File: config.mk
export PLATFORM = asap7
export DESIGN_NAME = display_scan_ctrl
export DESIGN_NICKNAME = d
export VERILOG_FILES = /design/src/rtl/display_scan_ctrl.sv
export SDC_FILE = /design/constraint.sdc
export NUM_CORES = 1
export LEC_CHECK = 0
export BUFFER_PORTS_ARGS = -buffer_cell BUFx3_ASAP7_75t_R
export CORE_MARGIN = 1
export CORE_UTILIZATION = 64
export CORNER = TC
export DETAILED_ROUTE_END_ITERATION = 16
export PLACE_DENSITY_LB_ADDON = 0.12
export RECOVER_POWER = 100
export SLEW_MARGIN = 20
export SYNTH_ARGS = -nofsm -noshare
export SYNTH_HDL_FRONTEND = slang
export SYNTH_SLANG_ARGS = --single-unit
export TNS_END_PERCENT = 10
File: constraint.sdc
# times in ps, capacitances in fF
create_clock -name clk -period 550 [get_ports clk]
set_input_delay 27.5 -clock clk [delete_from_list [all_inputs] [get_ports clk]]
set_output_delay 27.5 -clock clk [all_outputs]
set_load 2 [all_outputs]
File: src/rtl/display_scan_ctrl.sv
// Time-multiplexed scan controller for a shared 7-segment decoder: cycles
// through NUM_DIGITS stored codes with a blanking gap before every digit.
module display_scan_ctrl #(
  parameter int NUM_DIGITS   = 4,
  parameter int REFRESH_DIV  = 1000,
  parameter int BLANK_CYCLES = 2
) (
  input  logic                  clk,
  input  logic                  rst_n,
  input  logic                  enable,
  input  logic                  load,
  input  logic [2:0]            load_idx,
  input  logic [4:0]            load_code,
  output logic [4:0]            code,
  output logic [NUM_DIGITS-1:0] digit_en,
  output logic                  frame_done
);

  localparam int IDX_W   = $clog2(NUM_DIGITS);
  localparam int CNT_MAX = (REFRESH_DIV > BLANK_CYCLES) ? REFRESH_DIV : BLANK_CYCLES;
  localparam int CNT_W   = (CNT_MAX > 1) ? $clog2(CNT_MAX) : 1;

  localparam logic [CNT_W-1:0] BLANK_LAST = CNT_W'(BLANK_CYCLES - 1);
  localparam logic [CNT_W-1:0] SHOW_LAST  = CNT_W'(REFRESH_DIV - 1);
  localparam logic [CNT_W-1:0] SHOW_PEN   = CNT_W'(REFRESH_DIV - 2);
  localparam logic [IDX_W-1:0] LAST_IDX   = IDX_W'(NUM_DIGITS - 1);
  localparam logic [NUM_DIGITS-1:0] EN_ONE = NUM_DIGITS'(1);

  typedef enum logic [1:0] {
    IDLE  = 2'd0,
    BLANK = 2'd1,
    SHOW  = 2'd2
  } state_t;

  state_t           state;
  logic [IDX_W-1:0] idx;
  logic [CNT_W-1:0] cnt;
  logic [4:0]       store [NUM_DIGITS];

  logic             wr_ok;
  logic [IDX_W-1:0] wr_idx;
  logic [IDX_W-1:0] next_idx;

  assign wr_ok    = load && (int'(load_idx) < NUM_DIGITS);
  assign wr_idx   = load_idx[IDX_W-1:0];
  assign next_idx = (idx == LAST_IDX) ? '0 : idx + 1'b1;

  // NOTE: the stored codes must read back as zero after reset, so this small
  // register file is reset explicitly rather than left to power-up contents.
  always_ff @(posedge clk or negedge rst_n) begin
    if (!rst_n) begin
      for (int i = 0; i < NUM_DIGITS; i++) store[i] <= '0;
    end else if (wr_ok) begin
      store[wr_idx] <= load_code;
    end
  end

  // NOTE: non-blocking assignments make the BLANK-entry capture see the code
  // stored before a same-edge write, so a colliding load appears a frame later.
  always_ff @(posedge clk or negedge rst_n) begin
    if (!rst_n) begin
      state      <= IDLE;
      idx        <= '0;
      cnt        <= '0;
      code       <= '0;
      digit_en   <= '0;
      frame_done <= 1'b0;
    end else if (!enable) begin
      state      <= IDLE;
      idx        <= '0;
      cnt        <= '0;
      code       <= '0;
      digit_en   <= '0;
      frame_done <= 1'b0;
    end else begin
      case (state)
        IDLE: begin
          state      <= BLANK;
          idx        <= '0;
          cnt        <= '0;
          code       <= store[0];
          digit_en   <= '0;
          frame_done <= 1'b0;
        end
        BLANK: begin
          if (cnt == BLANK_LAST) begin
            state      <= SHOW;
            cnt        <= '0;
            digit_en   <= EN_ONE << idx;
            // With a one-cycle SHOW the first SHOW cycle is also the last.
            frame_done <= (REFRESH_DIV == 1) && (idx == LAST_IDX);
          end else begin
            cnt <= cnt + 1'b1;
          end
        end
        SHOW: begin
          if (cnt == SHOW_LAST) begin
            state      <= BLANK;
            idx        <= next_idx;
            cnt        <= '0;
            code       <= store[next_idx];
            digit_en   <= '0;
            frame_done <= 1'b0;
          end else begin
            cnt        <= cnt + 1'b1;
            frame_done <= (REFRESH_DIV > 1) && (idx == LAST_IDX) && (cnt == SHOW_PEN);
          end
        end
        default: begin
          state      <= IDLE;
          idx        <= '0;
          cnt        <= '0;
          code       <= '0;
          digit_en   <= '0;
          frame_done <= 1'b0;
        end
      endcase
    end
  end

endmodule

==> results.md, run 1 <==
- Clk Latency, worst-skew pair: 54 ps
- Clock sinks: 44
- Starting density of the core: 0.667
- I/O Buffers: 21
- Reg clk slew, reported paths: 37 ps
- IO Pins: 22
- Clock buffer depth: 2
- Crit path arrival time: 335 ps
- Hold/Removal Path Class: in -> reg
- Critical path peak fanout: 8
- Critical Path Start Type: flip-flop
- Power share of the clock group: 0.186
- Period minus WS final: 298 ps
- Area grow syn2layout: 15.6%
- Max Freq: 3360 MHz
- GRT Overall Usage: 0.0819
- Total congestion overflow: 0
- Setup TNS: 0 ps
- Sequential area share after synthesis: 0.496
- DR DRC count: 0
- Final setup vio count: 0
- Die area: 85.6 µm²
- DR vias/cell: 6.45
- Synth cell count leaders: DFFASRHQNx1, NAND2x1, INVx1
- CP most frequent cell: OR5x1
- Yosys warnings: 1
- Post-CTS Repair Setup Buffers: 0
- Crit-path slowest cell: DFFASRHQNx1
- Row Count: 26
- Pint: 162 µW
- Final Instance Area: 38.9 µm²
- Pin slew with the least headroom to its limit: 194 ps
- # diodes: 0
- # nets final: 299
- Syn_area_per_cell: 0.153 µm²
- Synth Cell Area: 33.7 µm²
- H-tree depth: 2
- Sequential power share: 0.448
- Share of layout cells above drive strength 1: 0.302
- Sw Pwr: 88.4 µW
- Root Driver: BUFx2
- Period utilization: 0.542
- Flip-flop and latch area: 16.7 µm²
- Drt pass-1 iters: 4
- Crit-path cells: OR5x1 > OR5x1 > XOR2x2 > AND2x4
- Post-synth top area share: 0.496
- Fraction of registers with async set/reset: 1.00
- Final GP Congestion: 0.552
- Final slew viol count: 0
- Die width: 9.25 µm
- Worst path max stage delay: 95 ps
- Die span in y: 9.25 µm
- Max-slew headroom: 0.393
- CORE AREA: 50.4 µm²
- Vias: 2,193
- Count leader, synth: DFFASRHQNx1
- Total power: 251 µW
- Final hold violations: 0
- Pin count of the biggest net entering global routing: 45
- Detail Route Antenna Nets: 0
- Critical path type: reg -> reg
- Crit path capture type: flip-flop
- Routed Wire Length: 548 µm
- Seq cells post-synth: 44
- Status: complete, no violations
- Placed inst area: 37.9 µm²
- Global-route wire length before repair: 910 µm
- Synth area leader: DFFASRHQNx1
- Synth top area cells: DFFASRHQNx1, NAND2x1, OA21x2
- Wire per inst: 1.61 µm
- VDD IR max: 2000 µV
- Filler Cell Count: 267
- Ys flop type: DFFASRHQNx1
- Vias in the first global route: 1,961
- Sw Ratio: 0.352
- CTS tree: done
- Inserted Clock Buffers: 5
- Leakage: 0.0249 µW
- Critical Path RT: 587 ps
- Part of the power in combinational logic: 0.366
- Initial DRC Count: 59
- Pwr dens: 6450 mW/mm²
- Post-synthesis cell type count: 29
- Multi-input logic area: 14.8 µm²
- Dpl hpwl: 392 µm
- RSZ-0062 raised after global routing: no
- # Max-Cap Violations: 0
- Synth Instances: 220
- Worst Clk Skew: 5.41 ps
## worst max-delay path, delay by kind of cell (launching register included)
kind                      cells  cell delay, ps
and+or+nand+nor               3             148
xor gates and xnor gates      1              38
DFF                           1              95
## power groups by stage
| stage | combinational (µW) | clock (µW) | sequential, µW |
|---|---|---|---|
| 6_report | 91.9 | 46.7 | 112 |
| 4_1_cts | 94.0 | 47.2 | 112 |
| 3_5_place_dp | 92.9 | 0 | 115 |
| 5_1_grt | 96.2 | 49.5 | 113 |
| 3_3_place_gp | 92.5 | 0 | 115 |
| 2_1_floorplan | 83.2 | 0 | 110 |
## final timing paths
kind	slack, ps	end	cells past startpoint	from
min in group asynchronous	31	digit_en[3]	3	rst_n
min	8	store[12]	3	load_code[2]
max reg2reg	252	cnt[9]	4	cnt[0]
min reg2reg	66	digit_en[0]	2	digit_en[0]
max	252	cnt[9]	4	cnt[0]
max in group asynchronous	474	store[19]	3	rst_n
## stage by stage
| stage | instances | utilization | setup slack (ps) | hold slack, ps |
|---|---|---|---|---|
| 2_1_floorplan | 263 | - | 281 | 6.34 |
| 3_3_place_gp | 325 | 0.752 | 269 | 51.3 |
| 3_5_place_dp | 325 | 0.752 | 266 | 51.1 |
| 4_1_cts | 339 | 0.774 | 252 | 1.66 |
| 5_1_grt | 340 | 0.772 | 247 | 4.49 |
| 6_report | 340 | 0.772 | 252 | 8.26 |
## registers in the layout, summed over array words and instances, names as in the netlist
register,count
state,2
cnt,10
digit_en,4
code,5
idx,2
store,20
frame_done,1
## area by class of cell
class,count,area share
sequential,44,0.429
clock buffer,8,0.0176
timing repair buffer,28,0.0551
multi-input combinational,138,0.381
inverter,26,0.0292
tie,44,0.0495
tap,52,0.0390
## placed cells by master, fill, tap and decap left out, drive strengths merged
cell type   n
AO221       6
XOR2        4
AO21        2
TIEHI      44
OA21       23
AO32        6
DFFASRHQN  44
OR3         2
AND5        3
OA31        5
OAI22       2
NOR3        2
OA211       3
BUF        36
OR2         3
OAI21       7
AOI21       1
OR5         2
OR4         4
INV        26
OA22        1
NAND2      27
AND3       12
AND4        2
AND2       12
NOR2        9
## layer usage
metal | wire (µm) | part of all wire | global-route usage
M2 | 197 | 0.36 | 0.196
M3 | 264 | 0.48 | 0.159
M4 | 71 | 0.13 | 0.0236
M5 | 15 | 0.027 | 0.0237
M6 | 0 | 0 | 0
M7 | 0 | 0 | 0
## cells by family (layout without fill, tap and decap cells)
| family | Yosys count | in the layout | synth area share |
|---|---|---|---|
| simple gates | 78 | 78 | 0.216 |
| compound gates | 56 | 56 | 0.205 |
| flops | 44 | 44 | 0.496 |
| buf+inv | 37 | 62 | 0.0628 |
| xor+xnor | 4 | 4 | 0.0191 |
| other cells | 1 | 44 | 0.00130 |
## timing repair
item | 4_1_cts | 5_1_grt
hold endpoints to repair | 64 | 1
resized for setup | 0 | 0
hold buffers | 6 | 1
(Power assumes the default switching activity.)
==> run 2, diff against run 1 <==
Settings changed: CORE_UTILIZATION 64 to 59.
Clock period 550 ps to 290 ps, I/O delays scaled along.
==> run 2 against run 1 <==
Net effect: wire length grew 4.6%; clock skew up 0.58 ps; via count increased by 6.1%; core utilization is 3.5 points lower; clock power increased by 110%; critical endpoint is now code[0]; count of clock-buffer cells in the layout down 1; critical path type unchanged; total power increased by 96%.
==> results.md, run 2 (synthesized netlist as in run 1, its figures left out) <==
- Status: complete, no violations
- Dpl hpwl: 426 µm (+8.8%)
- Crit path arrival time: 308 ps (-27 ps)
- # Max-Cap Violations: 0 (unchanged)
- Max Freq: 3730 MHz (+11%)
- Final slew viol count: 0 (unchanged)
- Final setup vio count: 0 (unchanged)
- Placed inst area: 38.8 µm² (+2.2%)
- Top delay family on crit path: compound AO/OA/AOI/OAI gates
- CTS resizes: 0 (unchanged)
- Sw Pwr: 174 µW (+97%)
- Global-route wire length before repair: 942 µm (+3.5%)
- Pin count of the biggest net entering global routing: 45 (unchanged)
- Worst path max stage delay: 81 ps (-14 ps)
- Period utilization: 0.924 (+0.382)
- Routed wl M3: 276 µm (+4.5%)
- DR DRC count: 0 (unchanged)
- Biggest register: store
- Wire per inst: 1.61 µm (-0.42%)
- Part of the power in combinational logic: 0.374 (+0.008)
- DR vias/cell: 6.52 (+1.0%)
- Vias: 2,326 (+6.1%)
- Filler Cell Count: 310 (+16%)
- Hold-fix buffers, CTS: 12 (+6)
- Die area: 91.2 µm² (+6.6%)
- Number of flip-flops in the largest register: 20 (unchanged)
- Crit-path slowest cell: DFFASRHQNx1
- # diodes: 0 (unchanged)
- Sequential power share: 0.426 (-0.022)
- Final Instance Area: 40.3 µm² (+3.6%)
- Sw Ratio: 0.353 (+0.00114)
- Inserted Clock Buffers: 5 (unchanged)
- Setup TNS: 0 ps (unchanged)
- CORE AREA: 54.7 µm² (+8.5%)
- Post-CTS Repair Setup Buffers: 0 (unchanged)
- Finished Core Util: 0.737 (-0.0348)
- Period minus WS final: 268 ps (-30.0 ps)
- Reg clk slew, reported paths: 40 ps (+3 ps)
- Worst path bufs/invs: 1 (+1)
- Starting density of the core: 0.615 (-0.0525)
- Biggest regs: store (20), cnt (10), code (5)
- VDD IR max: 3200 µV (+60%)
- Die span in y: 9.55 µm (+3.3%)
- Pin slew with the least headroom to its limit: 188 ps (-6.56 ps)
- CTS tree: done
- Final GP Congestion: 0.533 (-3.5%)
- Initial DRC Count: 47 (-20%)
- Power share of the clock group: 0.200 (+0.014)
- Clk Latency, worst-skew pair: 56 ps (+2 ps)
- Crit-path cells: BUFx2 > OR3x1 > AOI21x1 > AO221x1 > OA31x2
- GRT Overall Usage: 0.0837 (+0.00182)
- Crit path capture type: flip-flop
- Total congestion overflow: 0 (unchanged)
- Die width: 9.55 µm (+3.3%)
- Critical Path Start Type: flip-flop
- Row Count: 27 (+3.8%)
- Pwr dens: 12,200 mW/mm² (+89%)
- Leakage: 0.0273 µW (+9.9%)
- # nets final: 314 (+5.0%)
- Clock buffer depth: 2 (unchanged)
- IO Pins: 22 (unchanged)
- Most frequent cells in the layout: DFFASRHQNx1, TIEHIx1, BUFx2
- Max-slew headroom: 0.414 (+0.0205)
- Area grow syn2layout: 19.8%
- Detail Route Antenna Nets: 0 (unchanged)
- RSZ-0062 raised after global routing: no
- Pint: 318 µW (+96%)
- Critical path peak fanout: 5 (-3)
- Critical Path RT: 330 ps (-257 ps)
- M4 routed WL: 69 µm (-2.8%)
- Hold/Removal Path Class: in -> reg
- I/O Buffers: 21 (unchanged)
- Wl on M2: 209 µm (+6.1%)
- Clock sinks: 44 (unchanged)
- Critical path type: reg -> reg
- Final hold violations: 0 (unchanged)
- Vias in the first global route: 2,052 (+4.6%)
- Share of layout cells above drive strength 1: 0.337 (+0.0346)
- Routed Wire Length: 573 µm (+4.6%)
- Drt pass-1 iters: 4 (unchanged)
- Worst Clk Skew: 5.99 ps (+0.579 ps)
- Root Driver: BUFx2
- H-tree depth: 2 (unchanged)
[run 2: changes by cell type in the layout (fill, tap and decap cells not counted), sizes merged]
cell | previous run | this run
INV | 26 | 27
BUF | 36 | 50
[run 2: worst register-to-register path, stage by stage, from the launching register on]
cell         delay (ps)
DFFASRHQNx1          81
BUFx2                36
OR3x1                44
AOI21x1              31
AO221x1              32
OA31x2               29
[run 2: power by group through the flow]
stage	clock network (µW)	logic, µW	registers [µW]
5_1_grt	105	192	212
2_1_floorplan	0	158	209
3_5_place_dp	0	185	215
6_report	98.6	184	210
4_1_cts	99.4	188	210
3_3_place_gp	0	183	214
[run 2: path summary, 6_finish.rpt]
check	end	cells after the start	from	slack [ps]
worst min-delay path	store[16]	4	load_code[1]	10
max in group asynchronous	cnt[8]	3	rst_n	228
worst max register to register	code[0]	5	cnt[0]	22
worst max-delay path	code[0]	5	cnt[0]	22
worst min register to register	digit_en[3]	2	digit_en[3]	66
min in group asynchronous	idx[0]	3	rst_n	19
[run 2: area by class of cell]
class / instances / area (µm²) / area share
multi-input combinational: 138 / 14.8 / 0.367
tie: 44 / 1.92 / 0.0477
clock buffer: 7 / 0.714 / 0.0177
sequential: 44 / 16.7 / 0.414
clock inverter: 1 / 0.0729 / 0.00181
tap: 54 / 1.57 / 0.0391
inverter: 26 / 1.14 / 0.0282
timing repair buffer: 43 / 3.40 / 0.0843
[run 2: per-stage QoR]
stage,worst slack [ps],total power (µW),hold WS (ps),std cells
global route,13.9,509,6.59,357
detailed placement,28.6,400,38.6,336
CTS,21.8,498,1.04,356
floorplan,20.6,367,-6.66,263
global placement,32.7,397,38.8,336
finish,22.0,492,9.97,357
[run 2: per-layer routing]
layer  vias to the layer above  global-route usage  part of all wire
M7                           -                   0                 0
M6                           0                   0                 0
M5                           0              0.0283             0.031
M4                          17              0.0257              0.12
M3                         158               0.163              0.48
M2                        1276               0.194              0.36
M1                         875                   -                 -
==> run 3, diff against run 2 <==
Settings changed: ABC_AREA from default to 1, CORE_UTILIZATION 59 to 60.
==> run 3 against run 2 <==
Net effect: synthesized cell count increased by 22%; critical endpoint is now digit_en[0]; synthesized area increased by 12%; hold slack got worse by 7.7 ps; sequential share of layout area down 4.6 points; critical path type unchanged; sequential power about the same; combinational power up 33%; largest cell class is now multi-input combinational cells; critical path depth rose by 3; die area is 8.3% higher; via count increased by 3.3%.
==> results.md, run 3 <==
- Syn_area_per_cell: 0.141 µm² (-7.7%)
- Clock sinks: 44 (unchanged)
- Detail Route Antenna Nets: 0 (unchanged)
- Inserted Clock Buffers: 5 (unchanged)
- CORE AREA: 61.7 µm² (+13%)
- Hold path startpoint: load_code[1]
- Vias in the first global route: 2,404 (+17%)
- Worst path bufs/invs: 2 (+1)
- Final hold violations: 0 (unchanged)
- Root Driver: BUFx2
- Share of layout cells above drive strength 1: 0.279 (-0.0581)
- Leakage: 0.0317 µW (+16%)
- Clk Latency, worst-skew pair: 56 ps (about the same)
- Critical path peak fanout: 7 (+2)
- Row Count: 29 (+7.4%)
- Setup slack at placement: 3.82 ps (-24.8 ps)
- Period utilization: 0.945 (+0.0207)
- Placed inst area: 43.4 µm² (+12%)
- Biggest regs: store (20), cnt (10), code (5)
- RSZ-0062 raised after global routing: no
- I/O Buffers: 21 (unchanged)
- Status: complete, no violations
- Area grow syn2layout: 19.7% (about the same)
- Synth top area cells: DFFASRHQNx1, NAND2x1, NOR2x1
- H-tree depth: 2 (unchanged)
- Yosys warnings: 1 (unchanged)
- Die span in y: 9.94 µm (+4.1%)
- Die width: 9.94 µm (+4.1%)
- Synth cell count leaders: DFFASRHQNx1, INVx1, NAND2x1
- Vias: 2,402 (+3.3%)
- Reg-to-reg slack, setup: 16 ps (-6 ps)
- Final slew viol count: 0 (unchanged)
- Max Freq: 3650 MHz (-2.2%)
- Hold Path Cell Cnt: 4 (unchanged)
- Pwr dens: 12,500 mW/mm² (+2.7%)
- DR DRC count: 0 (unchanged)
- Number of flip-flops in the largest register: 20 (unchanged)
- Sequential area share after synthesis: 0.441 (-0.0548)
- Clock buffer depth: 2 (unchanged)
- Dpl hpwl: 471 µm (+10%)
- Worst path max stage delay: 69 ps (-13 ps)
- CTS tree: done
- Hold/Removal Path Class: in -> reg
- Final GP Congestion: 0.522 (-2.0%)
- Synth Cell Area: 37.8 µm² (+12%)
- Count leader, synth: DFFASRHQNx1
- Filler Cell Count: 355 (+15%)
- Crit path arrival time: 312 ps (+4 ps)
- Crit-path cells: INVx1 > NAND2x1 > NOR2x2 > OAI21x1 > NAND2x2 > BUFx3 > NAND2x1 > NAND2x1
- Crit path capture type: flip-flop
- CP most frequent cell: NAND2x1
- VDD IR max: 3190 µV (-0.39%)
- DR vias/cell: 5.76 (-12%)
- Seq cells post-synth: 44 (unchanged)
- Biggest register: store
- # nets final: 370 (+18%)
- Worst path depth: 8 (+3)
- # Max-Cap Violations: 0 (unchanged)
- Global-route wire length before repair: 1050 µm (+12%)
- FF-to-FF Start: state[1]
- Crit-path slowest cell: DFFASRHQNx1
- # diodes: 0 (unchanged)
- Critical Path Start Type: flip-flop
- Max-slew headroom: 0.412 (-0.00214)
- Final Instance Area: 45.3 µm² (+12%)
- Top delay family on crit path: simple AND/OR/NAND/NOR gates
- GRT Overall Usage: 0.0823 (-0.00144)
- Flip-flop and latch area: 16.7 µm² (unchanged)
- Wire per inst: 1.44 µm (-10%)
- Period minus WS final: 274 ps (+5.99 ps)
- Worst Clk Skew: 5.15 ps (-0.839 ps)
- IO Pins: 22 (unchanged)
- Synth Instances: 268 (+22%)
- Most frequent cells in the layout: DFFASRHQNx1, TIEHIx1, INVx1
- Routed Wire Length: 601 µm (+4.9%)
- Hold Path End: store[1]
- Reg clk slew, reported paths: 40 ps (about the same)
- Setup TNS: 0 ps (unchanged)
- Drt pass-1 iters: 3 (-1)
- Total congestion overflow: 0 (unchanged)
- Multi-input logic area: 18.5 µm² (+25%)
- Crit. Startpoint: state[1]
- Critical Path RT: 328 ps (-2 ps)
- Ys flop type: DFFASRHQNx1
- Pin count of the biggest net entering global routing: 45 (unchanged)
- Final setup vio count: 0 (unchanged)
- Pin slew with the least headroom to its limit: 188 ps (+0.686 ps)
- Worst reg2reg endpoint: digit_en[0]
- Critical path type: reg -> reg
- Setup slack after layout: 16.0 ps (-5.99 ps)
- Worst R2R Path Depth: 8 (+3)
- Synth area leader: DFFASRHQNx1
- Initial DRC Count: 11 (-77%)
- Fraction of registers with async set/reset: 1.00 (unchanged)
- Die area: 98.8 µm² (+8.3%)
- Starting density of the core: 0.613 (-0.00209)
- Post-synth top area share: 0.441 (-0.0548)
- Post-synthesis cell type count: 24 (-17%)
==> run 3: cell count changes after synthesis, moves of 9 or more <==
cell	before	now
NOR2x1	9	29
INVx1	26	42
AOI21x1	1	14
AO21x1	2	11
OA21x2	23	14
==> run 3: logic make-up after synthesis <==
family          Yosys count  synth area share
buf+inv                  50            0.0690
compound gates           55             0.159
xor+xnor                  6            0.0254
other cells               1           0.00116
simple gates            112             0.305
flops                    44             0.441
==> run 3: worst max-delay path by stage <==
| stage | to | slack [ps] |
|---|---|---|
| after global routing | digit_en[0] | 3 |
| after CTS | digit_en[0] | 3 |
| after global placement | digit_en[0] | 12 |
| final | digit_en[0] | 16 |
| after floorplan | digit_en[1] | 21 |
| after detailed placement | digit_en[0] | 4 |
==> run 3: final cells by class <==
class / count / share of cell area
multi-input combinational: 173 / 0.408
sequential: 44 / 0.368
timing repair buffer: 45 / 0.0782
inverter: 45 / 0.0444
tie: 44 / 0.0425
tap: 58 / 0.0373
clock buffer: 8 / 0.0209
==> run 3: timing repair <==
action,in CTS,in global routing
endpoints found under the setup margin,0,6
endpoints found under the hold margin,63,2
resized for setup,0,0
setup buffers,0,2
hold buffers,13,1
==> run 3: per-layer routing <==
metal,GRT usage,wire length [µm]
M2,0.161,206
M3,0.193,337
M4,0.0211,41
M5,0.0211,15
M6,0,0
M7,0,0
==> run 3: worst min-delay path, cell delays in order <==
cell	delay (ps)
BUFx3	14
INVx1	17
NOR2x1	15
AO21x1	19
==> run 3: power breakdown <==
group	total [µW]	leakage, µW	switching (µW)	internal (µW)
registers	209	0.00716	22.2	187
logic	244	0.0234	149	94.4
clock network	116	0.00119	57.8	57.9
==> run 3: per-stage QoR <==
step	utilization	cells	total power, µW	hold slack, ps
2_1_floorplan	-	311	413	-6.66
3_3_place_gp	0.702	393	455	39.3
3_5_place_dp	0.702	393	458	39.5
4_1_cts	0.733	414	572	0.359
5_1_grt	0.734	417	587	0.373
6_report	0.734	417	568	2.26
